$ cat src/rtl/stepper_phase_sequencer.sv
// stepper_phase_sequencer
//   Turns each rising edge of the divided step clock into one motor step and
//   drives four coil lines from an 8-entry half-step table. A commanded move of
//   move_len steps runs in direction dir, in full- or half-step mode. The block
//   reports busy/done and keeps a wrapping signed position count.
//
//   Ports
//     clk        system clock (the only clock)
//     rst        synchronous reset, active low
//     step_clk   divided step clock, sampled as data
//     en         run enable; dropping it aborts the current move
//     start      one-cycle move request, honoured only in IDLE
//     dir        1 = forward (index up), 0 = reverse; latched at start
//     half_step  1 = index step 1, 0 = index step 2; latched at start
//     move_len   step count of the move; latched at start
//     coils      coil drive {A,B,C,D}
//     busy       high while a move is running
//     done       one-cycle pulse when a move completes
//     pos        signed position, +1/-1 per executed step, wraps
//
//   Build option
//     COIL_IDLE_OFF_EN : coils are de-energised (4'b0000) whenever no move is
//                        running. The table index is kept, so the next move
//                        resumes from the stored pattern. Without it the last
//                        pattern is held for holding torque.
module stepper_phase_sequencer #(
    parameter int LEN_W = 16,
    parameter int POS_W = 16
) (
    input  logic             clk,
    input  logic             rst,
    input  logic             step_clk,
    input  logic             en,
    input  logic             start,
    input  logic             dir,
    input  logic             half_step,
    input  logic [LEN_W-1:0] move_len,
    output logic [3:0]       coils,
    output logic             busy,
    output logic             done,
    output logic [POS_W-1:0] pos
);

`ifdef COIL_IDLE_OFF_EN
    localparam logic HOLD_OFF = 1'b1;
`else
    localparam logic HOLD_OFF = 1'b0;
`endif

    typedef enum logic [1:0] {IDLE, RUN, DONE} state_t;

    state_t           state;
    // step_pipe[0] = first sync flop, [1] = second sync flop, [2] = previous
    logic [2:0]       step_pipe;
    logic             tick;
    logic [2:0]       idx;
    logic [2:0]       idx_nxt;
    logic [2:0]       step_sz;
    logic [LEN_W-1:0] rem;
    logic             dir_q;
    logic             half_q;

    function automatic logic [3:0] coil_pattern(input logic [2:0] i);
        case (i)
            3'd0:    coil_pattern = 4'b1000;
            3'd1:    coil_pattern = 4'b1100;
            3'd2:    coil_pattern = 4'b0100;
            3'd3:    coil_pattern = 4'b0110;
            3'd4:    coil_pattern = 4'b0010;
            3'd5:    coil_pattern = 4'b0011;
            3'd6:    coil_pattern = 4'b0001;
            default: coil_pattern = 4'b1001;
        endcase
    endfunction

    assign tick    = step_pipe[1] & ~step_pipe[2];
    // Full step moves by 2 so idx parity (wave vs two-phase drive) is kept.
    assign step_sz = half_q ? 3'd1 : 3'd2;
    assign idx_nxt = dir_q ? idx + step_sz : idx - step_sz;

    always_ff @(posedge clk) begin
        if (!rst) begin
            state     <= IDLE;
            step_pipe <= '0;
            idx       <= '0;
            rem       <= '0;
            dir_q     <= 1'b0;
            half_q    <= 1'b0;
            coils     <= 4'b0000;
            busy      <= 1'b0;
            done      <= 1'b0;
            pos       <= '0;
        end else begin
            step_pipe <= {step_pipe[1:0], step_clk};
            done      <= 1'b0;
            case (state)
                IDLE: begin
                    if (start && en) begin
                        if (move_len != '0) begin
                            state  <= RUN;
                            busy   <= 1'b1;
                            dir_q  <= dir;
                            half_q <= half_step;
                            rem    <= move_len;
                            coils  <= coil_pattern(idx);
                        end else begin
                            state <= DONE;
                            done  <= 1'b1;
                        end
                    end
                end
                RUN: begin
                    // Abort has priority over a coincident tick: no step, no done.
                    if (!en) begin
                        state <= IDLE;
                        busy  <= 1'b0;
                        rem   <= '0;
                        if (HOLD_OFF) coils <= 4'b0000;
                    end else if (tick) begin
                        idx   <= idx_nxt;
                        coils <= coil_pattern(idx_nxt);
                        pos   <= dir_q ? pos + POS_W'(1) : pos - POS_W'(1);
                        rem   <= rem - LEN_W'(1);
                        if (rem == LEN_W'(1)) begin
                            state <= DONE;
                            busy  <= 1'b0;
                            done  <= 1'b1;
                            if (HOLD_OFF) coils <= 4'b0000;
                        end
                    end
                end
                default: state <= IDLE;
            endcase
        end
    end

endmodule
$ cat config.mk
export PLATFORM = asap7
export DESIGN_NAME = stepper_phase_sequencer
export DESIGN_NICKNAME = d
export VERILOG_FILES = /design/src/rtl/stepper_phase_sequencer.sv
export SDC_FILE = /design/constraint.sdc
export NUM_CORES = 1
export LEC_CHECK = 0
export BUFFER_PORTS_ARGS = -buffer_cell BUFx4_ASAP7_75t_R
export CAP_MARGIN = 25
export CORE_ASPECT_RATIO = 0.9
export CORE_MARGIN = 1
export CORE_UTILIZATION = 57
export CORNER = BC
export DETAILED_ROUTE_END_ITERATION = 6
export PLACE_DENSITY = 0.8
export SYNTH_ARGS = -nofsm -noshare
export SYNTH_HDL_FRONTEND = slang
export SYNTH_SLANG_ARGS = --single-unit
$ cat constraint.sdc
# times in ps, capacitances in fF
create_clock -name clk -period 380 [get_ports clk]
set_input_delay 76 -clock clk [delete_from_list [all_inputs] [get_ports clk]]
set_output_delay 76 -clock clk [all_outputs]
set_load 2 [all_outputs]
==> results of run 1 <==
## cell usage after synthesis
cell type,instances
AND3x4,1
AO32x1,10
FAx1,2
OA31x2,2
INVx2,2
AND3x1,25
AOI211x1,2
AND5x1,6
OA21x2,19
OA211x2,21
AO211x2,2
BUFx12f,1
AO21x1,37
AND2x2,22
XNOR2x2,17
AND4x1,18
OR5x1,2
OR3x1,11
AO31x2,2
AO221x1,2
BUFx2,25
BUFx6f,4
NAND2x1,30
INVx1,41
XOR2x2,1
AOI21x1,17
DFFHQNx1,48
OAI21x1,7
OR4x1,13
OR2x2,8
BUFx3,4
NOR2x1,9
AO22x1,5
NOR3x1,3
OR3x2,1
NAND3x1,1
## flip-flops by register name, indices dropped and copies added (netlist names)
name / flops
busy: 1
state: 2
idx: 3
step_pipe: 3
pos: 16
done: 1
half_q: 1
rem: 16
dir_q: 1
coils: 4
## power breakdown
group / internal [µW] / total (µW) / switching, µW
Sequential: 204 / 216 / 12.2
Clock: 30.6 / 92.5 / 61.9
Combinational: 63.1 / 125 / 62.4
Total: 297 / 434 / 136
## final cells by class
cell class              count  area (µm²)  area share, %
well taps                  64        1.87           3.41
multi-input cells         296        31.8           58.1
inverters                  43        1.91           3.49
flip-flops and latches     48        14.0           25.6
clock buffers               7       0.598           1.09
repair buffers             45        4.58           8.36
## critical path, delay by kind of cell, from the launching register on
| kind | cells | cell delay, ps |
|---|---|---|
| DFF | 1 | 45 |
| adders and majority gates | 1 | 32 |
| AOI/OAI and AO/OA | 2 | 42 |
| buffers and inverters | 2 | 62 |
| and+or+nand+nor | 3 | 68 |
## worst max path at each step
stage,to,slack [ps]
3_5_place_dp,rem[12]$_SDFFE_PN0P_,105
2_1_floorplan,pos[14]$_SDFFE_PN0P_,119
4_1_cts,coils[3]$_SDFFE_PN0P_,119
6_report,pos[14]$_SDFFE_PN0P_,117
3_3_place_gp,rem[11]$_SDFFE_PN0P_,107
5_1_grt,pos[14]$_SDFFE_PN0P_,108
## metal layers
metal | vias to the layer above | GRT usage [%] | part of all wire (%)
M7 | - | 0 | 0
M6 | 0 | 0 | 0
M5 | 0 | 1.88 | 2.3
M4 | 33 | 3.05 | 12
M3 | 276 | 16.3 | 46
M2 | 2070 | 22.6 | 40
M1 | 1528 | - | -
## per-stage QoR
step	hold slack, ps	util, %
6_report	35.0	64.1
5_1_grt	36.4	64.1
4_1_cts	35.1	64.1
3_5_place_dp	33.6	63.4
3_3_place_gp	33.5	63.4
2_1_floorplan	32.8	-
## cells in the final DEF (no fill, tap or decap), drive strengths merged, types with 3 or more instances in the layout
cell type / synthesis / layout
AND3: 26 / 26
NOR3: 3 / 3
OR3: 12 / 12
AND2: 22 / 22
NAND2: 30 / 30
NOR2: 9 / 9
OA211: 21 / 21
OAI21: 7 / 7
DFFHQN: 48 / 48
AOI21: 17 / 17
OA21: 19 / 19
BUF: 34 / 52
INV: 43 / 43
OR4: 13 / 13
XNOR2: 17 / 17
AND5: 6 / 6
AO22: 5 / 5
AND4: 18 / 18
AO32: 10 / 10
OR2: 8 / 8
AO21: 37 / 37
## cell families (layout without fill, tap and decap cells)
family          after synthesis  in the layout
fa+ha+maj                     2              2
buf+inv                      77             95
simple gates                150            150
compound gates              126            126
flops                        48             48
xor+xnor                     18             18
==> reports/metrics.csv, run 1 <==
metric,value,unit
Layout Skew,3.58,ps
DIE AREA,131,µm²
Slowest cell on crit path,DFFHQNx1,
Yosys top cell by area,DFFHQNx1,
post-place setup slack,105,ps
M4 wire length,110,µm
# Post-CTS Setup Buffers,0,
vias in the first global route,3455,
critical path startpoint category,flip-flop,
Simple-Gate Fraction of Synth Area,28.1,%
Num CTS Buffers,5,
crit-path max cell delay,45,ps
post-cts resize count,0,
Compound-Gate Fraction of Synth Area,28.1,%
Worst-Skew Late Latency,42,ps
final wirelength,942,µm
Tot Pwr,434,µW
launch point of the worst path,dir_q$_SDFFE_PN0P_,
setup violators final,0,
XOR/XNOR share of the synthesized area,5.69,%
GRT overflow,0,
part of the Yosys area used for sequential elements,27.6,%
initial core utilization,59.4,%
M2 Wirelength,375,µm
final hold viol count,0,
RSZ-0062 raised after global routing,false,
dpl cell area,54.1,µm²
Antenna Violating Nets Remaining,0,
Vias/cell,7.77,
placer congestion estimate,0.565,
largest fanout on the critical path,19,
Iteration-0 DRC Markers,86,
top-area cell type share of the netlist area,27.6,%
R2R Setup Slk,117,ps
CTS Sinks,48,
dpl hpwl,670,µm
H-tree levels,2,
Die W,11.9,µm
setup slack after layout,117,ps
vias,3907,
peak supply drop,2560,µV
status,"complete, no violations",
worst-case clock buffer depth,2,
Max Freq,3.80,GHz
port buffer count,44,
DRC viols,0,
TritonCTS clock tree,done,
crit path DAT,300,ps
M3 wire len,433,µm
Fill cells,454,
count of cell types in the netlist,36,
# IOs,45,
fin nets,464,
"flops & latches, synth",48,
R2R cell count,8,
Worst EP required,416,ps
setup tns final,0,ps
Hold EP,step_pipe[1]$_SDFF_PN0_,
RR Endpoint,pos[14]$_SDFFE_PN0P_,
Final Slew Violations,0,
max-cap violations,0,
Syn Std Cell Area,50.7,µm²
mean post-synth cell area,0.120,µm²
fin cells,503,
main combinational cell family by area after synthesis,compound AO/OA/AOI/OAI gates,
share of cells above drive strength 1,34.2,%
area grow syn2layout,7.94,%
hold_sp,step_pipe[0]$_SDFF_PN0_,
die height,10.9,µm
DR WL/cell,1.87,µm
Core ar.,85.4,µm²
final worst path period share,69.3,%
PwrDens,7930,nW/µm²
hold depth,1,
antenna cells,0,
Syn. warnings,1,
worst hold path type,flip-flop to flip-flop,
"Reg clk slew, reported paths",31,ps
Post-Synthesis Cells,421,
largest net degree at the start of global routing,37,
r2r startpoint,dir_q$_SDFFE_PN0P_,
Syn Nets,446,
Worst Setup Path Type,flip-flop to flip-flop,
slew of the pin with the lowest slew margin,127,ps
First-pass DRT Iterations,4,
gr usage total,8.94,%
adder-cell share of the synthesized area,0.805,%
crit end category,flip-flop,
CTS root buf,BUFx2,
"Hold-fix buffers, CTS",0,
row count,32,
Pleak,0.0366,µW
placed insts,496,
Final min period,263,ps
top cells by area in the synthesized netlist,"DFFHQNx1 28%, AO21x1 6.4%, XNOR2x2 5.4%",
Rel. slew slack,60.2,%
critical path cell sequence,INVx2 > FAx1 > INVx1 > AND5x1 > OA21x2 > OA31x2 > OR3x1 > AND3x1,
final instance area,54.7,µm²
first-pass GRT wire length,1.56,mm
(Power assumes the default switching activity.)
==> run 2: changes to the inputs <==
Settings changed: CORE_UTILIZATION 57 to 54, PLACE_DENSITY 0.8 to 0.79.
Clock period 380 ps to 223 ps, I/O delays scaled along.
==> reports/metrics.csv, run 2 (synthesis results as in run 1) <==
metric,value,unit,change
status,"complete, no violations",,unchanged
vias in the first global route,3705,,was 3455
max-cap violations,0,,unchanged
GRT overflow,0,,unchanged
post-layout util,65.2,%,was 64.1%
critical path cell sequence,BUFx3 > INVx6 > FAx1 > INVx2 > OR4x1 > OR3x1 > AO21x1 > XNOR2x2 > AND2x2,,was INVx2 > FAx1 > INVx1 > AND5x1 > OA21x2 > OA31x2 > OR3x1 > AND3x1
top flop regs,"pos: 16 flops, rem: 16 flops, coils: 4 flops",,unchanged
Antenna Violating Nets Remaining,0,,unchanged
critical path startpoint category,flip-flop,,unchanged
setup violators final,0,,unchanged
Worst-Skew Late Latency,43,ps,was 42 ps
final hold viol count,0,,unchanged
fin cells,543,,was 503
Sw Share,29.7,%,was 31.5%
Crit path max-delay family,simple AND/OR/NAND/NOR gates,,unchanged
final wirelength,1.03,mm,was 942 µm
die height,11.2,µm,was 10.9 µm
Vias/cell,7.44,,was 7.77
largest fanout on the critical path,8,,was 19
clock share of power,26.4,%,was 21.3%
Pleak,0.0420,µW,was 0.0366 µW
Max Freq,4.51,GHz,was 3.80 GHz
TritonCTS clock tree,done,,unchanged
# IOs,45,,unchanged
Slowest cell on crit path,DFFHQNx1,,unchanged
dpl hpwl,757,µm,was 670 µm
worst-case clock buffer depth,2,,unchanged
post-place setup slack,-5.40,ps,was 105 ps
crit-path max cell delay,44,ps,was 45 ps
placed insts,534,,was 496
First-pass DRT Iterations,4,,unchanged
Tot Pwr,824,µW,was 434 µW
Final min period,222,ps,was 263 ps
port buffer count,44,,unchanged
DRC viols,0,,unchanged
RSZ-0062 raised after global routing,true,,was false
slew of the pin with the lowest slew margin,68.4,ps,was 127 ps
Rel. slew slack,78.6,%,was 60.2%
Worst Path Buf+Inv,3,,was 2
vias,4040,,was 3907
Final Slew Violations,0,,unchanged
Layout Skew,5.27,ps,was 3.58 ps
area grow syn2layout,16.3,%,was 7.94%
placer congestion estimate,0.576,,was 0.565
DR WL/cell,1.90,µm,was 1.87 µm
first-pass GRT wire length,1.69,mm,was 1.56 mm
combinational share of power,29.5,%,was 28.9%
Num CTS Buffers,5,,unchanged
"most common cell after layout, fill and taps aside",DFFHQNx1,,unchanged
Int Pwr,580,µW,was 297 µW
initial core utilization,56.1,%,was 59.4%
peak supply drop,6460,µV,was 2560 µV
"Reg clk slew, reported paths",33,ps,was 31 ps
share of cells above drive strength 1,40.3,%,was 34.2%
Core ar.,90.5,µm²,was 85.4 µm²
setup slack after layout,1.50,ps,was 117 ps
gr usage total,9.28,%,was 8.94%
"Hold-fix buffers, CTS",0,,unchanged
final worst path period share,99.3,%,was 69.3%
antenna cells,0,,unchanged
Worst Setup Path Type,flip-flop to flip-flop,,unchanged
DIE AREA,137,µm²,was 131 µm²
Die W,12.2,µm,was 11.9 µm
Flop pwr share,44.0,%,was 49.8%
fin nets,501,,was 464
crit end category,flip-flop,,unchanged
largest net degree at the start of global routing,25,,was 37
Iteration-0 DRC Markers,109,,was 86
CTS Sinks,48,,unchanged
row count,33,,was 32
CTS root buf,BUFx2,,unchanged
PwrDens,14000,nW/µm²,was 7930 nW/µm²
crit path DAT,256,ps,was 300 ps
H-tree levels,2,,unchanged
Worst EP required,258,ps,was 416 ps
most frequent cells in the layout,"47 x DFFHQNx1, 44 x BUFx4, 40 x INVx1, 37 x AO21x1, 34 x BUFx3",,"was 48 x DFFHQNx1, 44 x BUFx4, 41 x INVx1, 37 x AO21x1, 30 x NAND2x1"
NetSw,244,µW,was 136 µW
worst hold path type,input pin to flip-flop,,was flip-flop to flip-flop
-- run 2: final cells by class --
type	count	area (µm²)
sequential	48	14.0
inverter	43	1.98
multi-input combinational	296	32.0
fill	501	31.5
tap	66	1.92
timing repair buffer	82	8.05
clock buffer	8	0.991
-- run 2: routing by layer --
layer | GRT usage, % | vias up | wire length (µm)
M6 | 0 | 0 | 2
M2 | 22.2 | 2151 | 408
M4 | 2.45 | 34 | 97
M5 | 2.03 | 2 | 26
M1 | - | 1603 | -
M7 | 0 | - | 0
M3 | 18.3 | 250 | 494
-- run 2: power groups by stage --
| stage | logic, µW | registers [µW] | clock network [µW] |
|---|---|---|---|
| final | 243 | 363 | 218 |
| after global routing | 253 | 364 | 228 |
| after CTS | 242 | 363 | 220 |
| after detailed placement | 240 | 376 | 0 |
| after global placement | 238 | 376 | 0 |
| after floorplan | 201 | 374 | 0 |
-- run 2: worst reg2reg max path, delay by kind of cell, from the launching register on --
family / cells / stage delay [ps]
simple gates: 3 / 67
buf+inv: 3 / 45
compound gates: 1 / 16
fa+ha+maj: 1 / 23
xor+xnor: 1 / 20
flops: 1 / 44
-- run 2: path summary, 6_finish.rpt --
| check | slack (ps) | start | end | cells past startpoint |
|---|---|---|---|---|
| worst max-delay path | 1 | dir_q$_SDFFE_PN0P_ | pos[10]$_SDFFE_PN0P_ | 9 |
| worst max register to register | 1 | dir_q$_SDFFE_PN0P_ | pos[10]$_SDFFE_PN0P_ | 9 |
| worst min-delay path | 16 | step_clk | step_pipe[0]$_SDFF_PN0_ | 2 |
| worst min register to register | 35 | step_pipe[0]$_SDFF_PN0_ | step_pipe[1]$_SDFF_PN0_ | 1 |
-- run 2: repair_timing --
item | CTS | global route
setup buffers | 1 | 0
gates resized for setup | 1 | 2
pin swaps | 1 | 1
endpoints found under the setup margin | 4 | 7
-- run 2: through the flow --
stage	TNS [ps]	cell area [µm²]	hold slack, ps
2_1_floorplan	-126	51.2	32.8
3_3_place_gp	-5.47	57.7	33.4
3_5_place_dp	-13.2	57.7	33.5
4_1_cts	0	58.8	15.3
5_1_grt	-12.9	59.0	14.1
6_report	0	59.0	16.1
==> run 3: changes to the inputs <==
Settings changed: CORE_UTILIZATION 54 to 57, PLACE_DENSITY 0.79 to 0.8.
Clock period 223 ps to 220 ps, I/O delays scaled along.
==> reports/metrics.csv, run 3 (synthesis results as in run 1) <==
metric,value,unit,change
max-cap violations,0,,unchanged
port buffer count,44,,unchanged
Max Freq,4.51,GHz,about the same
Antenna Violating Nets Remaining,0,,unchanged
"most common cell after layout, fill and taps aside",DFFHQNx1,,unchanged
Worst Setup Path Type,flip-flop to flip-flop,,unchanged
final instance area,58.9,µm²,was 59.0 µm²
post-layout util,69.0,%,was 65.2%
Layout Skew,4.10,ps,was 5.27 ps
"Reg clk slew, reported paths",32,ps,was 33 ps
Die W,11.9,µm,was 12.2 µm
Iteration-0 DRC Markers,148,,was 109
final hold viol count,0,,unchanged
status,"complete, but fails checks",,"was complete, no violations"
vias in the first global route,3718,,was 3705
crit end category,flip-flop,,unchanged
DRC viols,0,,unchanged
most frequent cells in the layout,"48 x DFFHQNx1, 44 x BUFx4, 40 x INVx1, 37 x AO21x1, 36 x BUFx3",,"was 47 x DFFHQNx1, 44 x BUFx4, 40 x INVx1, 37 x AO21x1, 34 x BUFx3"
Final Slew Violations,0,,unchanged
initial core utilization,59.4,%,was 56.1%
final worst path period share,101,%,was 99.3%
largest net degree at the start of global routing,25,,unchanged
failing checks,setup timing,,
dpl cell area,57.8,µm²,was 57.7 µm²
Worst-Skew Late Latency,42,ps,was 43 ps
Final min period,222,ps,about the same
Worst EP required,256,ps,was 258 ps
setup slack after layout,-1.77,ps,was 1.50 ps
DIE AREA,131,µm²,was 137 µm²
Core ar.,85.4,µm²,was 90.5 µm²
worst hold path type,input pin to flip-flop,,unchanged
top flop regs,"pos: 16 flops, rem: 16 flops, coils: 4 flops",,unchanged
Pleak,0.0418,µW,was 0.0420 µW
worst-case clock buffer depth,2,,unchanged
fin cells,543,,unchanged
Tot Pwr,779,µW,was 824 µW
row count,32,,was 33
First-pass DRT Iterations,4,,unchanged
PwrDens,13200,nW/µm²,was 14000 nW/µm²
Vias/cell,7.48,,was 7.44
gr usage total,9.55,%,was 9.28%
final wirelength,1.01,mm,was 1.03 mm
DR WL/cell,1.86,µm,was 1.90 µm
die height,10.9,µm,was 11.2 µm
antenna cells,0,,unchanged
H-tree levels,2,,unchanged
placed insts,534,,unchanged
CTS Sinks,48,,unchanged
vias,4060,,was 4040
Fill cells,457,,was 501
Num CTS Buffers,5,,unchanged
peak supply drop,4730,µV,was 6460 µV
CTS root buf,BUFx2,,unchanged
first-pass GRT wire length,1.66,mm,was 1.69 mm
placer congestion estimate,0.558,,was 0.576
GRT overflow,0,,unchanged
WHS,16.8,ps,was 16.1 ps
dpl hpwl,761,µm,was 757 µm
# IOs,45,,unchanged
share of cells above drive strength 1,40.5,%,was 40.3%
critical path startpoint category,flip-flop,,unchanged
area grow syn2layout,16.1,%,was 16.3%
TritonCTS clock tree,done,,unchanged
"Hold-fix buffers, CTS",0,,unchanged
Multi-input gate area,32.2,µm²,was 32.0 µm²
setup violators final,3,,was 0
slew of the pin with the lowest slew margin,70.5,ps,was 68.4 ps
Rel. slew slack,78.0,%,was 78.6%
flip-flop and latch area,14.0,µm²,about the same
largest fanout on the critical path,8,,unchanged
crit path DAT,258,ps,was 256 ps
RSZ-0062 raised after global routing,true,,unchanged
fin nets,503,,was 501
-- run 3: critical path, cell delays in order (launching register included) --
cell and delay [ps]:
DFFHQNx1 44, BUFx3 19, INVx6 6, FAx1 23
INVx2 21, OR4x1 32, OR3x1 20, AO21x1 16
XNOR2x2 20, AND2x2 14
-- run 3: worst paths after layout --
kind	start	to	slack [ps]	depth (start not counted)
setup / recovery	dir_q$_SDFFE_PN0P_	pos[10]$_SDFFE_PN0P_	-2	9
hold / removal	step_clk	step_pipe[0]$_SDFF_PN0_	17	2
setup reg to reg	dir_q$_SDFFE_PN0P_	pos[10]$_SDFFE_PN0P_	-2	9
hold reg to reg	step_pipe[0]$_SDFF_PN0_	step_pipe[1]$_SDFF_PN0_	35	1
-- run 3: through the flow --
stage                     setup WS, ps  TNS, ps
after floorplan                  -24.5     -150
after global placement           -4.62    -15.7
after detailed placement         -8.16    -29.9
after CTS                       -0.763   -0.877
after global routing             -7.78    -30.4
final                            -1.77    -4.53
-- run 3: layout make-up --
class | count | area share, %
Tap cell | 64 | 3.17
Sequential cell | 48 | 23.8
Inverter | 43 | 3.37
Multi-Input combinational cell | 296 | 54.7
Timing Repair Buffer | 84 | 14.0
Clock buffer | 8 | 1.06
-- run 3: where the power goes --
group / switching, µW / internal [µW] / total (µW) / leakage (µW)
registers: 15.6 / 352 / 367 / 0.00785
clock network: 107 / 53.5 / 161 / 0.000391
logic: 121 / 130 / 251 / 0.0336
-- run 3: repair_timing --
| item | in CTS | in global routing |
|---|---|---|
| setup endpoints to repair | 5 | 5 |
| cloned | 0 | 0 |
| setup buffers | 1 | 0 |
| pin swaps | 5 | 8 |
| gates resized for setup | 1 | 2 |
-- run 3: routing by layer --
layer  routed length [µm]  up-vias  share of wire [%]  global-route usage, %
M7                      0        -                  0                      0
M6                      0        0                  0                      0
M5                     28        0                2.8                   2.13
M4                    107       33                 11                   2.49
M3                    478      258                 47                   18.2
M2                    397     2162                 39                   23.8
M1                      -     1607                  -                      -
